### config.mk
export PLATFORM = ihp-sg13g2
export DESIGN_NAME = muldiv_arbiter
export DESIGN_NICKNAME = d
export VERILOG_FILES = /design/src/rtl/muldiv_pkg.sv /design/src/rtl/seq_muldiv_core.sv /design/src/rtl/muldiv_arbiter.sv
export SDC_FILE = /design/constraint.sdc
export NUM_CORES = 1
export LEC_CHECK = 0
export BUFFER_PORTS_ARGS = -buffer_cell sg13g2_buf_2
export CORE_MARGIN = 20
export CORE_UTILIZATION = 65
export DETAILED_ROUTE_END_ITERATION = 6
export HOLD_SLACK_MARGIN = 0.02
export PLACE_DENSITY = 0.89
export SLEW_MARGIN = 25
export SYNTH_ARGS = -nofsm -noshare
export SYNTH_HDL_FRONTEND = slang
export SYNTH_SLANG_ARGS = --single-unit
export TNS_END_PERCENT = 5
### constraint.sdc
create_clock -name clk -period 8.7 [get_ports clk]
set_input_delay 1.74 -clock clk [delete_from_list [all_inputs] [get_ports clk]]
set_output_delay 1.74 -clock clk [all_outputs]
set_load 0.02 [all_outputs]
### src/rtl/muldiv_pkg.sv
// muldiv_pkg
//   Shared types and constants for the dual-core multiply/divide arbiter.
//   muldiv_op_t    : operation code carried by each core's request
//   muldiv_state_t : arbiter FSM states
//   ITER_DEFAULT   : iterations per operation (equals operand width)
//   DIV0_LO        : quotient returned on divide by zero
package muldiv_pkg;

  localparam int          ITER_DEFAULT = 32;
  localparam logic [31:0] DIV0_LO      = 32'hFFFF_FFFF;

  typedef enum logic [1:0] {
    MULT  = 2'b00,
    MULTU = 2'b01,
    DIV   = 2'b10,
    DIVU  = 2'b11
  } muldiv_op_t;

  typedef enum logic [1:0] {
    IDLE = 2'b00,
    BUSY = 2'b01,
    DONE = 2'b10
  } muldiv_state_t;

  function automatic logic op_is_div(input muldiv_op_t op);
    return (op == DIV) || (op == DIVU);
  endfunction

  function automatic logic op_is_signed(input muldiv_op_t op);
    return (op == MULT) || (op == DIV);
  endfunction

  // Magnitude of a possibly-signed operand. 0x8000_0000 maps to itself,
  // which is the correct unsigned magnitude.
  function automatic logic [31:0] abs32(input logic [31:0] v, input logic sgn);
    return (sgn && v[31]) ? (~v + 32'd1) : v;
  endfunction

endpackage

### src/rtl/seq_muldiv_core.sv
// seq_muldiv_core
//   Iterative multiply/divide datapath shared by both cores.
//   Multiply: radix-2 shift-add on operand magnitudes.
//   Divide:   restoring shift-subtract on operand magnitudes.
//   Signs are captured at start and applied combinationally on the result.
//   Optional feature macro: MULDIV_FAST_MULT_EN (single-cycle multiplier;
//   mult/multu complete at start and report direct_o).
// Ports
//   clk, reset   : clock, synchronous active-low reset
//   start_i      : load op/operands (arbiter accept)
//   step_i       : perform one iteration
//   op_i, a_i, b_i : operation and operands, sampled on start_i
//   direct_o     : result is complete at start (no iterations needed)
//   last_o       : current step is the final iteration
//   hi_o, lo_o   : sign-corrected result
module seq_muldiv_core
  import muldiv_pkg::*;
#(
  parameter int ITER = ITER_DEFAULT
) (
  input  logic        clk,
  input  logic        reset,
  input  logic        start_i,
  input  logic        step_i,
  input  muldiv_op_t  op_i,
  input  logic [31:0] a_i,
  input  logic [31:0] b_i,
  output logic        direct_o,
  output logic        last_o,
  output logic [31:0] hi_o,
  output logic [31:0] lo_o
);

  localparam int CW = $clog2(ITER);

  // acc: upper product half / partial remainder
  // shr: multiplier shifting out, quotient shifting in
  // mag: multiplicand or divisor magnitude
  logic [31:0]   acc_q, acc_d;
  logic [31:0]   shr_q, shr_d;
  logic [31:0]   mag_q, mag_d;
  logic [CW-1:0] cnt_q, cnt_d;
  logic          is_div_q, is_div_d;
  logic          neg_hi_q, neg_hi_d;
  logic          neg_lo_q, neg_lo_d;

  logic        sgn, sa, sb, div0;
  logic [32:0] rem_sh;
  logic        rem_ge;
  logic [31:0] diff;
  logic [32:0] sum;
  logic [63:0] prod_mag;
  logic [63:0] prod_neg;

  assign sgn  = op_is_signed(op_i);
  assign sa   = sgn & a_i[31];
  assign sb   = sgn & b_i[31];
  assign div0 = op_is_div(op_i) && (b_i == 32'd0);

`ifdef MULDIV_FAST_MULT_EN
  logic [63:0] ext_a, ext_b, fast_prod;
  assign ext_a     = {{32{sa}}, a_i};
  assign ext_b     = {{32{sb}}, b_i};
  // Low 64 bits of the sign-extended product are exact for both signednesses.
  assign fast_prod = ext_a * ext_b;
  assign direct_o  = div0 | ~op_is_div(op_i);
`else
  assign direct_o  = div0;
`endif

  // Restoring divide: the true difference is below the divisor whenever
  // rem_sh >= mag, so the 32-bit wrap-around subtraction is exact.
  assign rem_sh = {acc_q, shr_q[31]};
  assign rem_ge = rem_sh >= {1'b0, mag_q};
  assign diff   = rem_sh[31:0] - mag_q;

  assign sum = {1'b0, acc_q} + (shr_q[0] ? {1'b0, mag_q} : 33'd0);

  assign last_o = (cnt_q == CW'(ITER - 1));

  always_comb begin
    acc_d    = acc_q;
    shr_d    = shr_q;
    mag_d    = mag_q;
    cnt_d    = cnt_q;
    is_div_d = is_div_q;
    neg_hi_d = neg_hi_q;
    neg_lo_d = neg_lo_q;
    if (start_i) begin
      cnt_d    = '0;
      is_div_d = op_is_div(op_i);
      neg_hi_d = 1'b0;
      neg_lo_d = 1'b0;
      mag_d    = 32'd0;
      if (div0) begin
        acc_d = a_i;
        shr_d = DIV0_LO;
`ifdef MULDIV_FAST_MULT_EN
      end else if (!op_is_div(op_i)) begin
        {acc_d, shr_d} = fast_prod;
`endif
      end else if (op_is_div(op_i)) begin
        acc_d    = 32'd0;
        shr_d    = abs32(a_i, sgn);
        mag_d    = abs32(b_i, sgn);
        neg_lo_d = sa ^ sb;
        neg_hi_d = sa;
      end else begin
        acc_d    = 32'd0;
        shr_d    = abs32(b_i, sgn);
        mag_d    = abs32(a_i, sgn);
        neg_lo_d = sa ^ sb;
        neg_hi_d = sa ^ sb;
      end
    end else if (step_i) begin
      cnt_d = cnt_q + CW'(1);
      if (is_div_q) begin
        if (rem_ge) begin
          acc_d = diff;
          shr_d = {shr_q[30:0], 1'b1};
        end else begin
          acc_d = rem_sh[31:0];
          shr_d = {shr_q[30:0], 1'b0};
        end
      end else begin
        acc_d = sum[32:1];
        shr_d = {sum[0], shr_q[31:1]};
      end
    end
  end

  always_ff @(posedge clk) begin
    if (!reset) begin
      acc_q    <= '0;
      shr_q    <= '0;
      mag_q    <= '0;
      cnt_q    <= '0;
      is_div_q <= 1'b0;
      neg_hi_q <= 1'b0;
      neg_lo_q <= 1'b0;
    end else begin
      acc_q    <= acc_d;
      shr_q    <= shr_d;
      mag_q    <= mag_d;
      cnt_q    <= cnt_d;
      is_div_q <= is_div_d;
      neg_hi_q <= neg_hi_d;
      neg_lo_q <= neg_lo_d;
    end
  end

  // Product sign applies to the full 64-bit value; quotient and remainder
  // carry independent signs.
  assign prod_mag = {acc_q, shr_q};
  assign prod_neg = ~prod_mag + 64'd1;

  always_comb begin
    if (is_div_q) begin
      hi_o = neg_hi_q ? (~acc_q + 32'd1) : acc_q;
      lo_o = neg_lo_q ? (~shr_q + 32'd1) : shr_q;
    end else begin
      hi_o = neg_lo_q ? prod_neg[63:32] : prod_mag[63:32];
      lo_o = neg_lo_q ? prod_neg[31:0]  : prod_mag[31:0];
    end
  end

endmodule

### src/rtl/muldiv_arbiter.sv
// muldiv_arbiter
//   Round-robin arbiter sharing one iterative multiply/divide engine
//   between two cores. Grants, sequences the engine and returns HI/LO
//   with a one-cycle done pulse to the owning core.
//   Optional feature macro: MULDIV_FAST_MULT_EN (mult/multu complete in
//   one cycle, IDLE -> DONE).
// Ports
//   clk, reset        : clock, synchronous active-low reset
//   req0/1            : core request, held until that core's done
//   op0/1, a0/1, b0/1 : operation and operands per core
//   gnt0/1            : registered accept pulse
//   done0/1           : registered result-valid pulse
//   stall0/1          : reqN & ~doneN, to the core's execute stall
//   hi_out, lo_out    : result, held until the next done
//   owner, busy       : current engine owner, engine in BUSY/DONE
//
// state | meaning
// IDLE  | engine free, arbitrate pending requests
// BUSY  | iterating, one step per cycle
// DONE  | result stable in the core, capture and pulse done
module muldiv_arbiter
  import muldiv_pkg::*;
#(
  parameter int ITER = ITER_DEFAULT
) (
  input  logic        clk,
  input  logic        reset,
  input  logic        req0,
  input  logic        req1,
  input  logic [1:0]  op0,
  input  logic [1:0]  op1,
  input  logic [31:0] a0,
  input  logic [31:0] b0,
  input  logic [31:0] a1,
  input  logic [31:0] b1,
  output logic        gnt0,
  output logic        gnt1,
  output logic        done0,
  output logic        done1,
  output logic        stall0,
  output logic        stall1,
  output logic [31:0] hi_out,
  output logic [31:0] lo_out,
  output logic        owner,
  output logic        busy
);

  muldiv_state_t state_q, state_d;
  logic          prio_q, prio_d;
  logic          owner_q, owner_d;
  logic          gnt0_q, gnt0_d;
  logic          gnt1_q, gnt1_d;
  logic          done0_q, done0_d;
  logic          done1_q, done1_d;
  logic [31:0]   hi_q, hi_d;
  logic [31:0]   lo_q, lo_d;

  logic          sel;
  logic          accept;
  muldiv_op_t    op_sel;
  logic [31:0]   a_sel, b_sel;
  logic          core_direct, core_last;
  logic [31:0]   core_hi, core_lo;

  // A lone requester wins outright; on contention the pointer decides.
  assign sel    = (req0 & req1) ? prio_q : req1;
  assign accept = (state_q == IDLE) & (req0 | req1);
  assign op_sel = sel ? muldiv_op_t'(op1) : muldiv_op_t'(op0);
  assign a_sel  = sel ? a1 : a0;
  assign b_sel  = sel ? b1 : b0;

  seq_muldiv_core #(
    .ITER (ITER)
  ) u_core (
    .clk      (clk),
    .reset    (reset),
    .start_i  (accept),
    .step_i   (state_q == BUSY),
    .op_i     (op_sel),
    .a_i      (a_sel),
    .b_i      (b_sel),
    .direct_o (core_direct),
    .last_o   (core_last),
    .hi_o     (core_hi),
    .lo_o     (core_lo)
  );

  always_comb begin
    state_d = state_q;
    prio_d  = prio_q;
    owner_d = owner_q;
    gnt0_d  = 1'b0;
    gnt1_d  = 1'b0;
    done0_d = 1'b0;
    done1_d = 1'b0;
    hi_d    = hi_q;
    lo_d    = lo_q;
    case (state_q)
      IDLE: begin
        if (accept) begin
          owner_d = sel;
          prio_d  = ~sel;
          gnt0_d  = ~sel;
          gnt1_d  = sel;
          state_d = core_direct ? DONE : BUSY;
        end
      end
      BUSY: begin
        if (core_last) state_d = DONE;
      end
      DONE: begin
        hi_d    = core_hi;
        lo_d    = core_lo;
        done0_d = ~owner_q;
        done1_d = owner_q;
        state_d = IDLE;
      end
      default: state_d = IDLE;
    endcase
  end

  always_ff @(posedge clk) begin
    if (!reset) begin
      state_q <= IDLE;
      prio_q  <= 1'b0;
      owner_q <= 1'b0;
      gnt0_q  <= 1'b0;
      gnt1_q  <= 1'b0;
      done0_q <= 1'b0;
      done1_q <= 1'b0;
      hi_q    <= '0;
      lo_q    <= '0;
    end else begin
      state_q <= state_d;
      prio_q  <= prio_d;
      owner_q <= owner_d;
      gnt0_q  <= gnt0_d;
      gnt1_q  <= gnt1_d;
      done0_q <= done0_d;
      done1_q <= done1_d;
      hi_q    <= hi_d;
      lo_q    <= lo_d;
    end
  end

  assign gnt0   = gnt0_q;
  assign gnt1   = gnt1_q;
  assign done0  = done0_q;
  assign done1  = done1_q;
  assign stall0 = req0 & ~done0_q;
  assign stall1 = req1 & ~done1_q;
  assign hi_out = hi_q;
  assign lo_out = lo_q;
  assign owner  = owner_q;
  assign busy   = (state_q != IDLE);

endmodule

==> results of run 1 <==
[stage by stage]
| step | util, % | hold slack, ps | power (mW) | worst slack (ps) | cell area (µm²) |
|---|---|---|---|---|---|
| finish | 74.5 | 290 | 3.21 | 3840 | 35400 |
| CTS | 74.5 | 294 | 3.16 | 4000 | 35400 |
| detailed placement | 71.2 | 286 | 2.31 | 3640 | 33800 |
| global route | 74.5 | 308 | 3.32 | 3700 | 35400 |
| global placement | 71.2 | 282 | 2.27 | 3780 | 33800 |
| floorplan | - | 299 | 2.05 | 4780 | 33000 |
[layout make-up]
class,count,area (µm²),share of cell area (%)
Multi-Input combinational cell,1953,19800,56.0
Clock inverter,16,87.1,0.246
Timing Repair Buffer,436,3540,10.0
Clock buffer,49,1500,4.25
Tie cell,176,1280,3.61
Inverter,99,541,1.53
Sequential cell,176,8620,24.4
[worst min-delay path, stage by stage (launching register included)]
cell      delay [ps]
dfrbpq_1         170
nand2_1           30
a21oi_1           50
[where the power goes]
part	internal, mW	switching, mW	total [mW]
clock network	0.552	0.302	0.855
logic	0.382	0.672	1.05
registers	1.21	0.0927	1.30
total	2.14	1.07	3.21
[routing by layer]
metal	part of all wire [%]	vias to the layer above	track usage (%)
Metal1	-	9312	-
Metal2	42	9295	39.3
Metal3	44	1747	26.7
Metal4	13	105	2.71
Metal5	0.99	-	0.236
[flip-flops by register name (all words and copies together) (netlist names)]
name / flops
hi_out: 32
done1: 1
gnt1: 1
gnt0: 1
u_core.acc_q: 32
lo_out: 32
u_core.shr_q: 32
prio_q: 1
owner: 1
u_core.is_div_q: 1
u_core.mag_q: 32
done0: 1
state_q: 2
u_core.neg_lo_q: 1
u_core.cnt_q: 5
u_core.neg_hi_q: 1
[placed cells by master, fill, tap and decap left out]
cell      synthesis  routed
o21ai_1         291     291
nor2_1          277     277
nand2_1         257     257
buf_1           237     229
a21oi_1         221     221
buf_2            65     207
xnor2_1         180     180
dfrbpq_1        176     176
tiehi             1     176
inv_1            98     114
nor3_1           92      92
a221oi_1         83      83
mux2_1           71      71
nand3_1          63      63
xor2_1           52      52
nand2b_1         50      50
a22oi_1          50      50
nor2b_1          38      38
and2_1           37      37
nor4_1           34      34
buf_8             5      33
or2_1            31      31
a21o_1           26      26
nand4_1          18      18
or4_1            16      16
buf_16            1      16
a21oi_2          13      13
and3_1           13      13
or3_1            12      12
nand3b_1         10      10
nor4_2            6       6
and4_1            6       6
nor2_2            3       3
nand2_2           2       2
inv_2             1       1
nor3_2            1       1
[logic make-up after synthesis]
group | after synthesis | synth area share [%]
compound gates | 684 | 21.8
simple gates | 966 | 26.0
xor+xnor | 232 | 10.6
other cells | 1 | 0.0229
buf+inv | 424 | 10.3
flops | 176 | 27.2
mux | 71 | 4.07
[final timing paths]
kind | slack (ps) | depth (start not counted) | startpoint | to
setup / recovery | 3840 | 18 | req1 | u_core.shr_q[31]$_SDFFE_PN0P_
hold / removal | 290 | 2 | hi_out[12]$_SDFFE_PN0P_ | hi_out[12]$_SDFFE_PN0P_
setup reg to reg | 4980 | 17 | u_core.shr_q[0]$_SDFFE_PN0P_ | u_core.acc_q[28]$_SDFFE_PN0P_
hold reg to reg | 290 | 2 | hi_out[12]$_SDFFE_PN0P_ | hi_out[12]$_SDFFE_PN0P_
==> impl_metrics.env, run 1 <==
export IMPL_hpwl_mm=72.7
export IMPL_port_buffer_count=207
export IMPL_path_cells="buf_2 -> inv_2 -> nor2_1 -> buf_1 -> buf_1 -> buf_1 -> buf_1 -> buf_1 -> buf_1 -> mux2_1 -> nor4_2 -> and3_1 -> nand3_1 -> nor3_1 -> o21ai_1 -> a221oi_1 -> a221oi_1 -> nor2_1"
export IMPL_p_per_area_mw_per_mm2=90.7
export IMPL_clock_latency_ps=380
export IMPL_power_leakage_nw=951
export IMPL_required_ps=8940
export IMPL_drc=0
export IMPL_dp_cells=2840
export IMPL_track_usage_pct=16.8
export IMPL_ys_types=37
export IMPL_seq_area_frac_synth_pct=27.2
export IMPL_finalSetupViolCount=0
export IMPL_finClkSkew_ps=17.2
export IMPL_vias_per_cell=7.04
export IMPL_fin_crit_sh_pct=55.9
export IMPL_ios=208
export IMPL_die_area_mm2=0.0680
export IMPL_antenna_found_initial=0
export IMPL_numCtsBuffers=49
export IMPL_relSlewSlack_pct=76.2
export IMPL_fin_cells=2905
export IMPL_synthesis_area_mm2=0.0317
export IMPL_rsz0062_at_grt="no"
export IMPL_drt_metal2_wl_mm=37.4
export IMPL_die_h_um=261
export IMPL_antenna_cells=0
export IMPL_final_layout_size_suffix_gt1_share_pct=9.71
export IMPL_synthCells=2554
export IMPL_cts_hold_fix_buffers=0
export IMPL_synth_largest_area_cell="dfrbpq_1"
export IMPL_area_delta_synth_final_pct=11.6
export IMPL_drv_fanout=1
export IMPL_ys_flop_type="dfrbpq_1"
export IMPL_root_buffer="buf_8"
export IMPL_firstDrtPassIters=5
export IMPL_setup_tns_ps=0
export IMPL_coreArea_mm2=0.0475
export IMPL_tap_cells=0
export IMPL_totalWireLength_mm=89.8
export IMPL_grt_overflow=0
export IMPL_run_status="complete, but fails checks"
export IMPL_synth_top_cells_by_area="dfrbpq_1, o21ai_1, xnor2_1"
export IMPL_worstPathArrival_ps=5100
export IMPL_cts_tree="built"
export IMPL_cts_htree_levels=5
export IMPL_finalCriticalPeriod_ps=4860
export IMPL_violations="max-fanout violations"
export IMPL_grt_pass1_vias=18800
export IMPL_ctsLongestPathBuffers=3
export IMPL_grt_max_degree=17
export IMPL_fmax_mhz=206
export IMPL_die_w_um=261
export IMPL_ys_warnings_count=1
export IMPL_yosys_area_top_type_share_pct=27.2
export IMPL_fin_nets=3027
export IMPL_crit_fanout=8
export IMPL_yosysMostFrequentCell="o21ai_1"
export IMPL_cts_setup_buffers=0
export IMPL_vdd_drop_max_v=0.00247
export IMPL_slew_violations=0
export IMPL_critPathCaptureType="flop"
export IMPL_critPathBufInv=8
export IMPL_route_metal3_wl_mm=39.8
export IMPL_max_cap_violations=0
export IMPL_drtAntennaViolNets=0
export IMPL_path_clk_slew_ps=30
export IMPL_cts_sinks=176
export IMPL_startpoint_type="input port"
export IMPL_synth_seq_cells=176
export IMPL_cpMostUsedCell="buf_1"
export IMPL_gp_congestion=0.624
export IMPL_metal4_length_mm=11.7
export IMPL_grt_first_pass_wirelength_mm=135
export IMPL_cts_resized_gates=0
export IMPL_worstMarginPinSlew_ps=597
export IMPL_hold_viol=0
export IMPL_hold_path_class="flop to flop"
export IMPL_critical_path_top_delay_family="buffers and inverters"
export IMPL_slowest_stage="mux2_1"
export IMPL_drt_iter0_drc=2231
export IMPL_critPathMaxStageDelay_ps=260
export IMPL_start_util_pct=66.8
export IMPL_synthTopCellsByCount="o21ai_1, nor2_1, nand2_1"
export IMPL_crit_type="input port to flop"
export IMPL_n_fill_cell=2229
export IMPL_syn_avg_cell_area_um2=12.4
export IMPL_vias=20500
export IMPL_row_count=57
export IMPL_wire_per_inst_um=30.9
Note: power is estimated with default switching activity, not from simulation.
==> run 2, diff against run 1 <==
CORE_UTILIZATION = 56   (was 65)
PLACE_DENSITY = 0.82   (was 0.89)
clock period = 4.2 ns   (was 8.7 ns; I/O delays follow)
==> run 2 against run 1 <==
- the run still ends with max-fanout violations unresolved
- combinational power increased by 110%
- design area up 0.22%
- critical path depth decreased by 2
- flip-flop and latch count unchanged
- wire length shrank 3.1%
- setup slack got worse by 3200 ps
- sequential power is 110% higher
- largest power group unchanged
==> impl_metrics.env, run 2 (same netlist as run 1, synthesis figures left out) <==
export IMPL_hold_viol=0
export IMPL_critPathCaptureType="flop"
export IMPL_cts_sinks=176
export IMPL_firstDrtPassIters=5
export IMPL_clock_latency_ps=380
export IMPL_rsz0062_at_grt="no"
export IMPL_fin_cells=2915
export IMPL_coreArea_mm2=0.0557
export IMPL_ios=208
export IMPL_cts_tree="built"
export IMPL_cts_setup_buffers=0
export IMPL_max_cap_violations=0
export IMPL_row_count=62
export IMPL_cts_resized_gates=0
export IMPL_drv_fanout=1
export IMPL_vias_per_cell=6.70
export IMPL_die_h_um=278
export IMPL_crit_type="flop to flop"
export IMPL_critPathBufInv=4
export IMPL_path_cells="buf_1 -> inv_1 -> a221oi_1 -> nor4_1 -> nand4_1 -> nor2_1 -> or4_1 -> a22oi_1 -> nor3_1 -> o21ai_1 -> buf_1 -> buf_1 -> nor3_1 -> xnor2_1 -> nand2_1 -> a221oi_1"
export IMPL_cts_htree_levels=5
export IMPL_antenna_found_initial=0
export IMPL_cpMostUsedCell="buf_1"
export IMPL_violations="max-fanout violations"
export IMPL_finalCriticalPeriod_ps=3520
export IMPL_startpoint_type="flop"
export IMPL_drc=0
export IMPL_die_area_mm2=0.0772
export IMPL_drtAntennaViolNets=0
export IMPL_antenna_cells=0
export IMPL_port_buffer_count=207
export IMPL_required_ps=4430
export IMPL_setup_tns_ps=0
export IMPL_slowest_stage="nor4_1"
export IMPL_final_layout_size_suffix_gt1_share_pct=9.74
export IMPL_path_clk_slew_ps=30
export IMPL_finClkSkew_ps=8.78
export IMPL_critical_path_top_delay_family="simple AND/OR/NAND/NOR gates"
export IMPL_p_per_area_mw_per_mm2=186
export IMPL_wire_per_inst_um=29.9
export IMPL_die_w_um=278
export IMPL_start_util_pct=56.9
export IMPL_worstPathArrival_ps=3750
export IMPL_totalWireLength_mm=87.0
export IMPL_final_cell_mix="o21ai_1, nor2_1, nand2_1"
export IMPL_ctsLongestPathBuffers=3
export IMPL_post_dp_cell_area_mm2=0.0339
export IMPL_grt_first_pass_wirelength_mm=131
export IMPL_finalSetupViolCount=0
export IMPL_fin_area_mm2=0.0354
export IMPL_vdd_drop_max_v=0.00542
export IMPL_area_delta_synth_final_pct=11.9
export IMPL_fin_crit_sh_pct=83.7
export IMPL_grt_max_degree=17
export IMPL_tap_cells=0
export IMPL_drt_iter0_drc=1785
export IMPL_n_fill_cell=2965
export IMPL_run_status="complete, but fails checks"
export IMPL_track_usage_pct=14.5
export IMPL_hold_path_class="flop to flop"
export IMPL_gp_congestion=0.623
export IMPL_root_buffer="buf_8"
export IMPL_hpwl_mm=71.8
export IMPL_relSlewSlack_pct=76.0
export IMPL_power_leakage_nw=1440
export IMPL_slew_violations=0
export IMPL_crit_fanout=8
export IMPL_grt_overflow=0
export IMPL_fin_nets=3037
export IMPL_grt_pass1_vias=18800
export IMPL_fmax_mhz=284
export IMPL_numCtsBuffers=49
export IMPL_critPathMaxStageDelay_ps=370
export IMPL_cts_hold_fix_buffers=0
export IMPL_worstMarginPinSlew_ps=601
export IMPL_vias=19500
export IMPL_final_common_cell="o21ai_1"
export IMPL_dp_cells=2850
[run 2: changes by cell type in the layout (fill, tap and decap cells not counted), sizes merged]
| cell | before | now |
|---|---|---|
| buf | 485 | 495 |
[run 2: cell type report]
cell class              instances  area, µm²  share of cell area (%)
multi-input cells            1953      19800                    55.9
flip-flops and latches        176       8620                    24.3
repair buffers                446       3620                    10.2
clock buffers                  49       1500                    4.24
tie cells                     176       1280                    3.60
inverters                      99        541                    1.53
clock inverters                16       87.1                   0.246
[run 2: path summary, 6_finish.rpt]
kind         cells past startpoint                             to  slack (ps)                          start
max                             16  u_core.acc_q[15]$_SDFFE_PN0P_         680  u_core.mag_q[21]$_SDFFE_PN0P_
min                              2        lo_out[12]$_SDFFE_PN0P_         290        lo_out[12]$_SDFFE_PN0P_
max reg2reg                     16  u_core.acc_q[15]$_SDFFE_PN0P_         680  u_core.mag_q[21]$_SDFFE_PN0P_
min reg2reg                      2        lo_out[12]$_SDFFE_PN0P_         290        lo_out[12]$_SDFFE_PN0P_
[run 2: stage by stage]
step                      setup slack (ps)  hold slack (ps)  power [mW]  util (%)
after detailed placement               507              287        4.78      60.8
after floorplan                       1180              299        4.24         -
final                                  684              294        6.60      63.7
after CTS                              821              296        6.53      63.7
after global routing                   457              308        6.86      63.7
after global placement                 641              284        4.72      60.8
[run 2: per-layer routing]
layer   wire, µm  up-vias  track usage [%]
Metal3     40300     1273             24.2
Metal2     37300     8858             33.2
Metal5       456        -            0.120
Metal4      8960       47             1.49
Metal1         -     9338                -
[run 2: tightest hold or removal path, stage by stage (launching register included)]
cell	delay [ps]
dfrbpq_1	180
nand2_1	30
a21oi_1	50
[run 2: where the power goes]
group	total [mW]	internal, mW	switching (mW)
Sequential	2.67	2.50	0.176
Combinational	2.19	0.795	1.39
Clock	1.74	1.14	0.599
==> run 3, diff against run 2 <==
ABC_AREA = 1   (was unset)
CORE_UTILIZATION = 61   (was 56)
PLACE_DENSITY = 0.86   (was 0.82)
clock period = 3.3 ns   (was 4.2 ns; I/O delays follow)
==> run 3 against run 2 <==
- the flow finishes with violations (max-fanout violations, negative setup slack)
- utilization is 14 points higher
- clock power increased by 28%
- critical path depth is 22 higher
- largest power group unchanged
==> impl_metrics.env, run 3 <==
export IMPL_hold_path_class="flop to flop"
export IMPL_vdd_drop_max_v=0.00723
export IMPL_worstMarginPinSlew_ps=558
export IMPL_finalSetupViolCount=101
export IMPL_gp_congestion=0.605
export IMPL_worst_slack_ps=-431
export IMPL_hold_viol=0
export IMPL_run_status="complete, but fails checks"
export IMPL_die_area_mm2=0.0642
export IMPL_tap_cells=0
export IMPL_start_util_pct=62.7
export IMPL_relSlewSlack_pct=77.8
export IMPL_final_common_cell="buf_1"
export IMPL_switchingPower_mw=2.80
export IMPL_port_buffer_count=207
export IMPL_fmax_mhz=268
export IMPL_fin_nets=3119
export IMPL_ys_types=36
export IMPL_drtAntennaViolNets=0
export IMPL_grt_overflow=0
export IMPL_clock_latency_ps=380
export IMPL_synth_seq_cells=176
export IMPL_crit_fanout=4
export IMPL_wire_per_inst_um=27.8
export IMPL_p_per_area_mw_per_mm2=250
export IMPL_die_w_um=253
export IMPL_synth_top_cells_by_area="dfrbpq_1, nand2_1, o21ai_1"
export IMPL_post_dp_cell_area_mm2=0.0320
export IMPL_drt_iter0_drc=1998
export IMPL_power_leakage_nw=868
export IMPL_switching_share_pct=32.7
export IMPL_numCtsBuffers=49
export IMPL_violations="max-fanout violations, negative setup slack"
export IMPL_synthCells=2309
export IMPL_final_layout_size_suffix_gt1_share_pct=13.1
export IMPL_pre_cts_ws_ps=-502
export IMPL_rsz0062_at_grt="yes"
export IMPL_cpMostUsedCell="nand2_2"
export IMPL_cts_sinks=176
export IMPL_ctsLongestPathBuffers=3
export IMPL_firstDrtPassIters=5
export IMPL_drv_fanout=1
export IMPL_vias_per_cell=6.36
export IMPL_vias=19100
export IMPL_ys_flop_type="dfrbpq_1"
export IMPL_drc=0
export IMPL_coreArea_mm2=0.0443
export IMPL_dp_cells=2865
export IMPL_final_cell_mix="buf_1, nand2_1, o21ai_1"
export IMPL_finClkSkew_ps=8.22
export IMPL_p_clk_share_pct=26.0
export IMPL_required_ps=3550
export IMPL_seq_area_frac_synth_pct=31.1
export IMPL_synthTopCellsByCount="nand2_1, o21ai_1, a21oi_1"
export IMPL_finalCriticalPeriod_ps=3730
export IMPL_ios=208
export IMPL_area_delta_synth_final_pct=23.3
export IMPL_synth_largest_area_cell="dfrbpq_1"
export IMPL_path_clk_slew_ps=30
export IMPL_yosys_area_top_type_share_pct=31.1
export IMPL_grt_pass1_vias=17700
export IMPL_pwr_share_comb_pct=33.9
export IMPL_cts_htree_levels=5
export IMPL_root_buffer="buf_8"
export IMPL_cts_hold_fix_buffers=0
export IMPL_grt_first_pass_wirelength_mm=125
export IMPL_ys_warnings_count=1
export IMPL_max_cap_violations=0
export IMPL_syn_avg_cell_area_um2=12.0
export IMPL_antenna_found_initial=0
export IMPL_row_count=55
export IMPL_totalWireLength_mm=83.4
export IMPL_fin_crit_sh_pct=113
export IMPL_antenna_cells=0
export IMPL_power_frac_seq_pct=40.1
export IMPL_crit_type="flop to flop"
export IMPL_slowest_stage="dfrbpq_2"
export IMPL_critPathMaxStageDelay_ps=200
export IMPL_track_usage_pct=16.6
export IMPL_cts_tree="built"
export IMPL_hpwl_mm=65.0
export IMPL_slew_violations=0
export IMPL_critPathCaptureType="flop"
export IMPL_die_h_um=253
export IMPL_synthesis_area_mm2=0.0278
export IMPL_worstPathArrival_ps=3980
export IMPL_cell_internal_pwr_mw=5.76
export IMPL_startpoint_type="flop"
export IMPL_power_mw=8.56
export IMPL_grt_max_degree=17
export IMPL_fin_cells=2997
export IMPL_fin_area_mm2=0.0342
export IMPL_yosysMostFrequentCell="nand2_1"
## run 3: cell count changes after synthesis, sizes merged, moves of 50 or more
| cell | before | now |
|---|---|---|
| nand2 | 259 | 431 |
| nand2b | 50 | 100 |
| nor3 | 93 | 43 |
| nand3 | 63 | 113 |
| mux2 | 71 | 3 |
| nor2 | 280 | 168 |
| xnor2 | 180 | 130 |
| a221oi | 83 | 28 |
| inv | 99 | 210 |
| buf | 325 | 213 |
## run 3: power by group through the flow
| stage | combinational, mW | clock [mW] | sequential (mW) |
|---|---|---|---|
| after floorplan | 1.89 | 0 | 3.32 |
| after global placement | 2.54 | 0 | 3.43 |
| after detailed placement | 2.64 | 0 | 3.44 |
| after CTS | 2.74 | 2.18 | 3.42 |
| after global routing | 3.14 | 2.30 | 3.45 |
| final | 2.90 | 2.22 | 3.44 |
## run 3: logic make-up (layout without fill, tap and decap cells)
family | Yosys count | in the layout | synth area share [%]
AO/OA/AOI/OAI | 627 | 627 | 22.0
XOR/XNOR | 150 | 150 | 7.84
buffers and inverters | 423 | 936 | 11.3
flip-flops | 176 | 176 | 31.1
multiplexers | 3 | 3 | 0.203
other | 1 | 176 | 0.0261
AND/OR/NAND/NOR | 929 | 929 | 27.6
## run 3: per-layer routing
metal | vias up | GRT usage, % | wire length, µm
Metal2 | 8525 | 39.7 | 36300
Metal4 | 67 | 3.43 | 11300
Metal5 | - | 0.0799 | 534
Metal1 | 8939 | - | -
Metal3 | 1534 | 25.1 | 35200
## run 3: critical path, delay by kind of cell (launching register included)
kind	cells	cell delay [ps]
DFF	1	200
buffers and inverters	5	450
xor gates and xnor gates	1	110
and+or+nand+nor	25	2100
AOI/OAI and AO/OA	7	720
## run 3: final cells by class
type                    instances  area (µm²)
clock buffers                  49        1500
tie cells                     176        1280
fillers                      1920       10100
flip-flops and latches        176        8630
clock inverters                16        87.1
repair buffers                661        5490
inverters                     210        1190
multi-input cells            1709       16100
## run 3: path summary, 6_finish.rpt
check / startpoint / endpoint / slack [ps] / cells after the start
setup / recovery: u_core.shr_q[1]$_SDFFE_PN0P_ / hi_out[31]$_SDFFE_PN0P_ / -430 / 38
hold / removal: owner$_SDFFE_PN0P_ / done0$_SDFF_PN0_ / 300 / 1
hold reg to reg: owner$_SDFFE_PN0P_ / done0$_SDFF_PN0_ / 300 / 1
setup reg to reg: u_core.shr_q[1]$_SDFFE_PN0P_ / hi_out[31]$_SDFFE_PN0P_ / -430 / 38
## run 3: metrics by stage
stage	hold slack [ps]	TNS, ps	utilization [%]
after floorplan	277	-10060	-
after global placement	267	-18130	72.3
after detailed placement	283	-30990	72.3
after CTS	294	-2410	77.0
after global routing	315	-40640	77.3
final	295	-16290	77.3
## run 3: repair_timing
item | in CTS | in global routing
setup buffers | 62 | 15
pin swaps | 5 | 6
setup endpoints to repair | 67 | 109
resized for setup | 9 | 25
